===== src/rtl/freq_meter_pkg.sv =====
// Shared definitions for the frequency meter: FSM state encoding and the
// default gate window (1 s at 100 MHz).
package freq_meter_pkg;

  typedef enum logic [1:0] {
    IDLE    = 2'd0,
    ARM     = 2'd1,
    MEASURE = 2'd2,
    DONE    = 2'd3
  } state_t;

  localparam int DEFAULT_GATE_CYCLES = 100_000_000;

endpackage


===== src/rtl/freq_meter_sync_edge_det.sv =====
// Synchroniser plus rising-edge detector for an asynchronous level input.
// Also usable for switch and button inputs.
module freq_meter_sync_edge_det #(
  parameter int SYNC_STAGES = 2
) (
  input  logic clk,
  input  logic rst_n,
  input  logic din,
  input  logic resync,
  output logic rise
);

  logic [SYNC_STAGES-1:0] sync_q;
  logic                   s;
  logic                   s_d;

  assign s = sync_q[SYNC_STAGES-1];

  always_ff @(posedge clk) begin
    if (!rst_n) begin
      sync_q <= '0;
      s_d    <= 1'b0;
    end else begin
      sync_q <= {sync_q[SYNC_STAGES-2:0], din};
      s_d    <= s;
    end
  end

  // During resync the delay register is reloaded from s, so whatever edge
  // is in flight in that cycle is treated as stale and not reported.
  assign rise = s & ~s_d & ~resync;

endmodule


===== src/rtl/freq_meter.sv =====
// Gated edge counter: counts rising edges of sig_in over GATE_CYCLES clocks
// and publishes a saturating result with a one-cycle valid pulse.
module freq_meter
  import freq_meter_pkg::*;
#(
  parameter int GATE_CYCLES = DEFAULT_GATE_CYCLES,
  parameter int CNT_W       = 27,
  parameter int SYNC_STAGES = 2
) (
  input  logic             clk,
  input  logic             rst_n,
  input  logic             sig_in,
  input  logic             start,
  input  logic             continuous,
  output logic             busy,
  output logic [CNT_W-1:0] freq_cnt,
  output logic             valid,
  output logic             ovf,
  output state_t           dbg_state
);

  localparam int GW = $clog2(GATE_CYCLES);
  localparam logic [GW-1:0]    GATE_LAST = GW'(GATE_CYCLES - 1);
  localparam logic [CNT_W-1:0] CNT_MAX   = {CNT_W{1'b1}};

  state_t           state;
  state_t           state_nxt;
  logic [GW-1:0]    gate_cnt;
  logic [CNT_W-1:0] edge_cnt;
  logic [CNT_W-1:0] edge_nxt;
  logic             sat;
  logic             sat_nxt;
  logic             rise;
  logic             gate_end;

  freq_meter_sync_edge_det #(
    .SYNC_STAGES(SYNC_STAGES)
  ) u_sync (
    .clk   (clk),
    .rst_n (rst_n),
    .din   (sig_in),
    .resync(state == ARM),
    .rise  (rise)
  );

  assign gate_end = (state == MEASURE) && (gate_cnt == GATE_LAST);

  // Saturating increment: an edge arriving at full scale is dropped and flagged.
  always_comb begin
    edge_nxt = edge_cnt;
    sat_nxt  = sat;
    if (rise) begin
      if (edge_cnt == CNT_MAX) sat_nxt  = 1'b1;
      else                     edge_nxt = edge_cnt + 1'b1;
    end
  end

  always_ff @(posedge clk) begin
    if (!rst_n) state <= IDLE;
    else        state <= state_nxt;
  end

  always_comb begin
    state_nxt = state;
    case (state)
      IDLE:    if (start) state_nxt = ARM;
      ARM:     state_nxt = MEASURE;
      MEASURE: if (gate_end) state_nxt = DONE;
      DONE:    state_nxt = continuous ? ARM : IDLE;
      default: state_nxt = IDLE;
    endcase
  end

  always_ff @(posedge clk) begin
    if (!rst_n) begin
      gate_cnt <= '0;
      edge_cnt <= '0;
      sat      <= 1'b0;
      freq_cnt <= '0;
      ovf      <= 1'b0;
    end else begin
      case (state)
        ARM: begin
          gate_cnt <= '0;
          edge_cnt <= '0;
          sat      <= 1'b0;
        end
        MEASURE: begin
          edge_cnt <= edge_nxt;
          sat      <= sat_nxt;
          if (gate_end) begin
            // Include an edge in the final gate cycle so DONE sees the full count.
            freq_cnt <= edge_nxt;
            ovf      <= sat_nxt;
          end else begin
            gate_cnt <= gate_cnt + 1'b1;
          end
        end
        default: ;
      endcase
    end
  end

  always_comb begin
    busy      = (state != IDLE);
    valid     = (state == DONE);
    dbg_state = state;
  end

endmodule


===== config.mk =====
export PLATFORM = asap7
export DESIGN_NAME = freq_meter
export DESIGN_NICKNAME = d
export VERILOG_FILES = /design/src/rtl/freq_meter_pkg.sv /design/src/rtl/freq_meter_sync_edge_det.sv /design/src/rtl/freq_meter.sv
export SDC_FILE = /design/constraint.sdc
export NUM_CORES = 1
export LEC_CHECK = 0
export BUFFER_PORTS_ARGS = -buffer_cell BUFx2_ASAP7_75t_R
export CAP_MARGIN = 20
export CORE_MARGIN = 1
export CORE_UTILIZATION = 40
export CORNER = TC
export CTS_BUF_LIST = BUFx8_ASAP7_75t_R
export CTS_CLUSTER_SIZE = 25
export DETAILED_ROUTE_END_ITERATION = 6
export PLACE_DENSITY = 0.69
export SLEW_MARGIN = 15
export SYNTH_ARGS = -nofsm -noshare
export SYNTH_HDL_FRONTEND = slang
export SYNTH_SLANG_ARGS = --single-unit

===== constraint.sdc =====
# times in ps, capacitances in fF
create_clock -name clk -period 397 [get_ports clk]
set_clock_uncertainty 5 [all_clocks]
set_input_delay 59.55 -clock clk [delete_from_list [all_inputs] [get_ports clk]]
set_output_delay 59.55 -clock clk [all_outputs]
set_load 5 [all_outputs]

==> metrics.txt, run 1 <==
status complete, no violations; Fill cells 972; adder-cell share of the synthesized area 0; IO Count 37; Primary FF master, synth DFFHQNx1; RePlAce Congestion 0.618; Util after Layout 0.442; DIE AREA 256 um2; count of final setup violators 0; I/O Buffers 36; max cap viols 0; startpoint types flop; Syn Area/Cell 0.120 um2; switching share of power 0.260; Leakage 83.3 nW; Setup crit end kind flop; Cells after DPL 777; share of the synthesized area in the top cell type 0.327; Final Non-Filler Cells 793; RSZ-0062 raised after global routing false; hold slack 17.8 ps; Yosys cell types 40; hold path startpoint sig_in; post-CTS setup buffer count 0; Syn Nets 661; drt first pass iters 3; yosys warns 1; complex-gate fraction of the synthesized area 0.196; TritonCTS clock tree done; CP max FO 20; Final Max Slew Viols 0; f_max 2.74 GHz; H-tree depth 3; drt total wl 1810 um; Netlist Area Pre-Place 78.4 um2; synth top area cells DFFHQNx1 33%, OA21x2 6.2%, OR4x1 5.5%; diodes inserted 0; post-route cell area 84.9 um2; Net Switching 0.133 mW; worst reg2reg path startpoint gate_cnt[0]; xor and xnor area share after synthesis 0.0247; all-layer global routing usage 0.0843; post-synthesis cell count 656; total grt overflow 0; Fin. Hold Viols 0; register area share after synthesis 0.327; count leader, synth DFFHQNx1; Clock power frac 0.370; Root Buffer BUFx8; Worst Tran Pin Value 192 ps; Initial Utilization 0.409; TritonCTS Sinks 88; 1st-iter DRT viols 164; Pwr Density 6030 mW/mm2; first-pass GRT wire length 2850 um; DP Area 82.7 um2; CP Class flop to flop; Setup TNS 0 ps; clock latency on the worst-skew pair 55 ps; Total Power 0.512 mW; core area 192 um2; largest net degree at the start of global routing 48; top cells by count, synth 88 x DFFHQNx1, 79 x INVx1, 48 x OA21x2, 47 x OR3x1, 42 x OR4x1; TritonCTS buffer count 9; worst rel slew slack 0.401; Post-route DRC 0; internal power 0.379 mW; Async SR Flop Fraction 0; Layout Nets 691; Tcrit/Tclk final 0.920; #FFs+latches synth 88; Worst EP required 435 ps; critical path startpoint gate_cnt[0]; share of cells above drive strength 1 0.307; Die X-Extent 16.0 um; Seq pwr share 0.520; vias in the first global route 5637; clk buf depth 2; Worst-path clk slew 17 ps; drt via density 7.81; Die Ht 16.0 um; simple-gate share of the synthesized area 0.356; via count 6192; main combinational cell family by area after synthesis simple AND/OR/NAND/NOR gates; clock period minus worst slack 365 ps; FP Rows 51; post-cts resize count 0; combinational power share 0.110; DR WL/cell 2.28 um; Max VDD drop 2.16 mV; Antenna Nets Post-Route 0; post-route setup slack 31.9 ps; area growth from synthesis to layout 8.26%; WP data arrival 403 ps; worst hold path class input pin to flop; HPWL after DPL 1320 um; cts hold-fix bufs 0; top cell type by total area after synthesis DFFHQNx1; pre-CTS WS 32.0 ps
## registers in the layout (all words and copies together), names as in the netlist
name and cells:
edge_cnt 27, u_sync.sync_q 2, freq_cnt 27, dbg_state 2, u_sync.s_d 1, ovf 1
sat 1, gate_cnt 27
## per-layer routing
layer	global-route usage	part of all wire	wire length (um)
M2	0.194	0.38	687
M4	0.0195	0.088	159
M3	0.176	0.51	923
M7	0	0	0
M6	0	0	0
M5	0.0168	0.020	36
## cells by family after synthesis
kind of cell	after synthesis
XOR/XNOR	12
AO/OA/AOI/OAI	138
AND/OR/NAND/NOR	291
buffers and inverters	127
flip-flops	88
## cell usage in the layout, fill, tap and decap left out, types with 4 or more instances in the layout
cell and instances:
OR3x1 47, OA21x2 48, AND4x1 35, NOR3x1 4, AND5x1 7, OAI21x1 23, OR5x1 11, BUFx2 36
OA211x2 16, NOR2x1 38, BUFx3 29, AO21x1 23, AND2x2 23, INVx1 81, DFFHQNx1 88, NAND2x1 15
AOI21x1 4, AND3x1 38, AO32x1 11, XOR2x2 5, XNOR2x2 6, OR4x1 42, OR2x2 22, BUFx8 11
## path summary, 6_finish.rpt
| kind | endpoint | slack [ps] | cells past startpoint |
|---|---|---|---|
| setup / recovery | gate_cnt[18] | 32 | 7 |
| hold / removal | u_sync.sync_q[0] | 18 | 2 |
| hold reg to reg | gate_cnt[26] | 46 | 1 |
| setup reg to reg | gate_cnt[18] | 32 | 7 |
## power by group through the flow
stage / logic, mW / registers [mW] / clock network, mW
floorplan: 0.0474 / 0.275 / 0
CTS: 0.0562 / 0.266 / 0.191
global route: 0.0587 / 0.266 / 0.198
detailed placement: 0.0560 / 0.276 / 0
global placement: 0.0557 / 0.276 / 0
finish: 0.0565 / 0.266 / 0.189
## final cells by class
class	count	area [um2]	area share
sequential	88	25.7	0.302
multi-input combinational	441	45.2	0.533
tap	102	2.97	0.0350
inverter	80	3.51	0.0414
timing repair buffer	66	5.31	0.0625
clock buffer	11	1.92	0.0227
clock inverter	5	0.277	0.00326
## critical path, stage by stage, from the launching register on
cell	delay, ps
DFFHQNx1	71
OR5x1	62
NOR3x2	25
AND4x1	51
BUFx3	48
OR3x1	40
OA211x2	34
AO21x1	16
No activity file was read; power rests on OpenSTA's default activity.
==> run 2, diff against run 1 <==
Clock period 397 ps to 410 ps, I/O delays scaled along.
==> run 2 against run 1 <==
  * Sequential share of layout area rose by 0.16 points
  * Setup slack got worse by 1.6 ps
  * Sequential power fell by 3%
  * Die area did not move
  * Routed wire length rose by 0.17%
  * Via count rose by 0.73%
==> metrics.txt, run 2 (synthesis results as in run 1) <==
total grt overflow 0 (unchanged); startpoint types flop; I/O Buffers 36 (unchanged); Final Max Slew Viols 0 (unchanged); CP max FO 21 (+5.0%); Seq. cell area 25.7 um2 (unchanged); 1st-iter DRT viols 140 (-15%); H-tree depth 3 (unchanged); drt first pass iters 4 (+1); Initial Utilization 0.409 (unchanged); CP delay by family, top simple AND/OR/NAND/NOR gates; hold slack 19.7 ps (+1.91 ps); FP Rows 51 (unchanged); Antenna Nets Post-Route 0 (unchanged); Pwr Density 5980 mW/mm2 (-0.86%); max incr delay on CP 77 ps (+6 ps); via count 6237 (+0.73%); DR WL/cell 2.30 um (+1.1%); DP Area 82.2 um2 (-0.63%); Worst-path clk slew 18 ps (about the same); worst hold path class input pin to flop; most frequent cells in the layout 88 x DFFHQNx1, 79 x INVx1, 48 x OA21x2; Total Power 0.505 mW (-1.4%); DIE AREA 256 um2 (unchanged); drt total wl 1810 um (+0.17%); Setup crit end kind flop; Leakage 82.2 nW (-1.3%); post-CTS setup buffer count 0 (unchanged); Die Ht 16.0 um (unchanged); most common cell after layout, fill and taps aside DFFHQNx1; Root Buffer BUFx8; CP Class flop to flop; post-cts resize count 0 (unchanged); status complete, no violations; HPWL after DPL 1290 um (-2.0%); count of final setup violators 0 (unchanged); core area 192 um2 (unchanged); clock latency on the worst-skew pair 57 ps (about the same); Die X-Extent 16.0 um (unchanged); diodes inserted 0 (unchanged); top flop regs edge_cnt: 27 flops, freq_cnt: 27 flops, gate_cnt: 27 flops; max cap viols 0 (unchanged); IO Count 37 (unchanged); worst rel slew slack 0.379 (-0.0219); Post-route DRC 0 (unchanged); area growth from synthesis to layout 7.70%; TritonCTS Sinks 88 (unchanged); Worst EP required 449 ps (+14 ps); CP max-delay cell OR5x1; RSZ-0062 raised after global routing false; area occupied by multi-input gates 45.2 um2 (unchanged); Util after Layout 0.440 (-0.00228); Worst Tran Pin Value 199 ps (+7.01 ps); WP data arrival 418 ps (+16 ps); RePlAce Congestion 0.619 (+0.23%); crit path cell chain OR5x1 > NOR3x2 > AND4x1 > BUFx3 > OR3x1 > OA211x2 > AO21x1; clock period minus worst slack 380 ps (+14.6 ps); Layout Nets 685 (-0.87%); f_max 2.63 GHz (-3.8%); Fin. Hold Viols 0 (unchanged); post-route cell area 84.4 um2 (-0.52%); worst path bufs/invs 1 (unchanged); Setup TNS 0 ps (unchanged); Tcrit/Tclk final 0.926 (+0.00640); vias in the first global route 5613 (-0.43%); TritonCTS buffer count 9 (unchanged); Fill cells 945 (-2.8%); share of cells above drive strength 1 0.303 (-0.00417); TritonCTS clock tree done; first-pass GRT wire length 2830 um (-0.95%); Max VDD drop 1.80 mV (-17%); largest net degree at the start of global routing 37 (-23%); drt via density 7.94 (+1.6%); all-layer global routing usage 0.0847 (+0.000390); cts hold-fix bufs 0 (unchanged); clk buf depth 2 (unchanged)
-- run 2: cell types whose count changed in the layout (fill, tap and decap cells not counted), sizes merged --
cell / before / now
BUF: 77 / 72
INV: 85 / 83
-- run 2: path summary, 6_finish.rpt --
kind / start / end / slack, ps / depth (start not counted)
min reg2reg: u_sync.sync_q[0] / u_sync.sync_q[1] / 47 / 1
min: sig_in / u_sync.sync_q[0] / 20 / 2
max reg2reg: gate_cnt[0] / gate_cnt[23] / 30 / 7
max: gate_cnt[0] / gate_cnt[23] / 30 / 7
-- run 2: final cells by class --
type,count,share of cell area
clock buffer,12,0.0249
inverter,80,0.0416
timing repair buffer,60,0.0566
sequential,88,0.304
tap,102,0.0352
clock inverter,3,0.00224
multi-input combinational,441,0.536
-- run 2: stage by stage --
stage,setup slack [ps],std cells
final,30.4,786
after global placement,36.7,771
after detailed placement,32.2,771
after CTS,33.2,786
after global routing,17.4,786
after floorplan,75.3,656
-- run 2: power by group --
part	leakage [nW]	switching [mW]	total, mW	internal, mW
sequential	19.3	0.00178	0.258	0.256
clock	3.04	0.0918	0.193	0.101
combinational	59.9	0.0374	0.0544	0.0169
-- run 2: worst register-to-register path, stage by stage, from the launching register on --
cell and delay [ps]:
DFFHQNx1 71, OR5x1 78, NOR3x2 30, AND4x1 47, BUFx3 44, OR3x1 43
OA211x2 34, AO21x1 16
-- run 2: per-layer routing --
layer,up-vias,global-route usage,wire (um)
M1,2391,-,-
M2,3377,0.194,697
M3,429,0.170,896
M4,40,0.0256,171
M5,0,0.0210,44
M6,0,0,0
M7,-,0,0
==> run 3, diff against run 2 <==
Settings changed: SYNTH_HIERARCHICAL from default to 1, SYNTH_MINIMUM_KEEP_SIZE from default to 0.
==> run 3 against run 2 <==
  * Critical path type unchanged
  * Setup slack got worse by 4.5 ps
  * Count of clock-buffer cells in the layout decreased by 3
  * Largest cell class unchanged
  * Total power decreased by 1.1%
  * Non-clock buffer count increased by 6
  * Combinational power increased by 2%
  * Design area decreased by 1.6%
  * Register-to-register slack got worse by 5 ps
  * Via count decreased by 1.6%
==> metrics.txt, run 3 <==
DR WL/cell 2.20 um (-4.5%); Antenna Nets Post-Route 0 (unchanged); f_max 2.60 GHz (-1.2%); worst reg2reg path startpoint gate_cnt[6]; Root Buffer BUFx8; RSZ-0062 raised after global routing false; TritonCTS clock tree done; reg2reg path depth 6 (-1); Final Max Slew Viols 0 (unchanged); drt first pass iters 3 (-1); core area 185 um2 (-3.5%); startpoint types flop; post-CTS setup buffer count 0 (unchanged); CP max-delay cell OR4x1; first-pass GRT wire length 2690 um (-5.0%); TritonCTS buffer count 9 (unchanged); WP data arrival 430 ps (+11 ps); Syn Nets 652 (-1.4%); CP Class flop to flop; worst reg2reg endpoint gate_cnt[25]; I/O Buffers 36 (unchanged); most common cell after layout, fill and taps aside DFFHQNx1; share of the synthesized area in the top cell type 0.337 (+0.0102); Die Ht 15.8 um (-1.3%); all-layer global routing usage 0.0833 (-0.00143); crit path cell chain OR5x1 > OR5x1 > OR4x1 > AND2x2 > AO21x1 > OA211x2; top cells by count, synth 88 x DFFHQNx1, 83 x INVx1, 48 x AND3x1, 38 x AND2x2, 38 x OR3x1; Syn Area/Cell 0.118 um2 (-1.7%); Layout Nets 681 (-0.58%); R2R Setup Slk 26 ps (-5 ps); Post-route DRC 0 (unchanged); total grt overflow 0 (unchanged); 1st-iter DRT viols 156 (+11%); Setup crit end kind flop; Pwr Density 6010 mW/mm2 (+0.55%); critical path startpoint gate_cnt[6]; yosys warns 33 (+32); Tcrit/Tclk final 0.937 (+0.0110); adder-cell share of the synthesized area 0 (unchanged); DIE AREA 249 um2 (-2.7%); H-tree depth 3 (unchanged); xor and xnor area share after synthesis 0.00844 (-0.0163); count leader, synth DFFHQNx1; complex-gate fraction of the synthesized area 0.198 (+0.00209); CP dominant cell by count OR5x1; max incr delay on CP 75 ps (-2 ps); Primary FF master, synth DFFHQNx1; simple-gate share of the synthesized area 0.357 (+0.00116); IO Count 37 (unchanged); Setup TNS 0 ps (unchanged); clk buf depth 2 (unchanged); HPWL after DPL 1210 um (-6.1%); max cap viols 0 (unchanged); worst rel slew slack 0.614 (+0.235); TritonCTS Sinks 88 (unchanged); largest net degree at the start of global routing 57 (+54%); top flop regs edge_cnt: 27 flops, freq_cnt: 27 flops, gate_cnt: 27 flops; diodes inserted 0 (unchanged); post-cts resize count 0 (unchanged); main combinational cell family by area after synthesis simple AND/OR/NAND/NOR gates; FP Rows 50 (-2.0%); Async SR Flop Fraction 0 (unchanged); #FFs+latches synth 88 (unchanged); Fin. Hold Viols 0 (unchanged); Netlist Area Pre-Place 76.0 um2 (-3.0%); Yosys cell types 34 (-15%); Die X-Extent 15.8 um (-1.3%); clock latency on the worst-skew pair 57 ps (about the same); Worst-path clk slew 19 ps (about the same); CP max FO 14 (-33%); worst hold path class input pin to flop; count of final setup violators 0 (unchanged); status complete, no violations; register area share after synthesis 0.337 (+0.0102); cts hold-fix bufs 0 (unchanged); most frequent cells in the layout 88 x DFFHQNx1, 81 x INVx1, 48 x AND3x1; share of cells above drive strength 1 0.297 (-0.00601); Worst EP required 455 ps (+7 ps); drt total wl 1720 um (-5.1%); Worst Tran Pin Value 123 ps (-75.2 ps); Worst Setup EP gate_cnt[25]; via count 6135 (-1.6%); top cell type by total area after synthesis DFFHQNx1; RePlAce Congestion 0.587 (-5.2%); clock period minus worst slack 384 ps (+4.53 ps); Initial Utilization 0.411 (+0.00191); synth top area cells DFFHQNx1 34%, AND3x1 5.5%, OA21x2 4.8%; vias in the first global route 5421 (-3.4%); drt via density 7.86 (-1.0%); post-synthesis cell count 647 (-1.4%); Leakage 81.4 nW (-0.94%); hold slack 19.9 ps (+0.169 ps); area growth from synthesis to layout 9.28%; Max VDD drop 2.60 mV (+45%)
run 3: cell types whose count changed in the layout (fill, tap and decap cells not counted), sizes merged, moves of 9 or more:
cell / before / now
OR4: 43 / 26
NAND2: 15 / 31
AND2: 23 / 38
OAI21: 23 / 9
AO21: 23 / 35
OA21: 48 / 36
AO32: 11 / 22
AND3: 39 / 49
OR2: 22 / 13
OR3: 48 / 39
run 3: layout make-up:
cell class                 instances  area, um2
clock buffer                       9       1.57
clock inverter                     7      0.875
fill                             881        102
inverter                          84       3.78
multi-input combinational        427       43.0
sequential                        88       25.7
tap                              100       2.92
timing repair buffer              66       5.31
run 3: cell families (layout without fill, tap and decap cells):
| logic type | count (synthesis) | after routing |
|---|---|---|
| AND/OR/NAND/NOR | 285 | 285 |
| AO/OA/AOI/OAI | 138 | 138 |
| buffers and inverters | 132 | 166 |
| flip-flops | 88 | 88 |
| XOR/XNOR | 4 | 4 |
run 3: layer usage:
layer	GRT usage	routed length [um]	vias up
M7	0	0	-
M1	-	-	2345
M4	0.0205	159	37
M5	0.0150	29	0
M6	0	0	0
M3	0.181	902	393
M2	0.185	626	3360
run 3: metrics by stage:
| step | setup WS (ps) | utilization | instances | power (mW) | instance area [um2] |
|---|---|---|---|---|---|
| final | 25.8 | 0.449 | 781 | 0.500 | 83.1 |
| after global routing | 14.0 | 0.449 | 781 | 0.510 | 83.1 |
| after CTS | 27.7 | 0.449 | 781 | 0.501 | 83.1 |
| after detailed placement | 25.9 | 0.436 | 765 | 0.321 | 80.6 |
| after global placement | 29.7 | 0.436 | 765 | 0.321 | 80.6 |
| after floorplan | 0.0913 | - | 647 | 0.313 | 76.3 |
run 3: how the worst min path moves through the flow:
| stage | startpoint | end | slack (ps) | cells past startpoint |
|---|---|---|---|---|
| floorplan | freq_cnt[25] | freq_cnt[25] | 51 | 1 |
| CTS | sig_in | u_sync/sync_q[0] | 18 | 2 |
| finish | sig_in | u_sync/sync_q[0] | 20 | 2 |
| global placement | ovf | ovf | 55 | 1 |
| detailed placement | ovf | ovf | 55 | 1 |
| global route | sig_in | u_sync/sync_q[0] | 16 | 2 |
run 3: power by group:
| part | internal (mW) | switching, mW | leakage [nW] |
|---|---|---|---|
| clock | 0.0846 | 0.103 | 2.96 |
| sequential | 0.255 | 0.00120 | 19.3 |
| combinational | 0.0169 | 0.0386 | 59.2 |
run 3: critical path: cells and delay by family, from the launching register on:
| family | cells | cell delay [ps] |
|---|---|---|
| flip-flops | 1 | 67 |
| AO/OA/AOI/OAI | 2 | 64 |
| AND/OR/NAND/NOR | 4 | 239 |
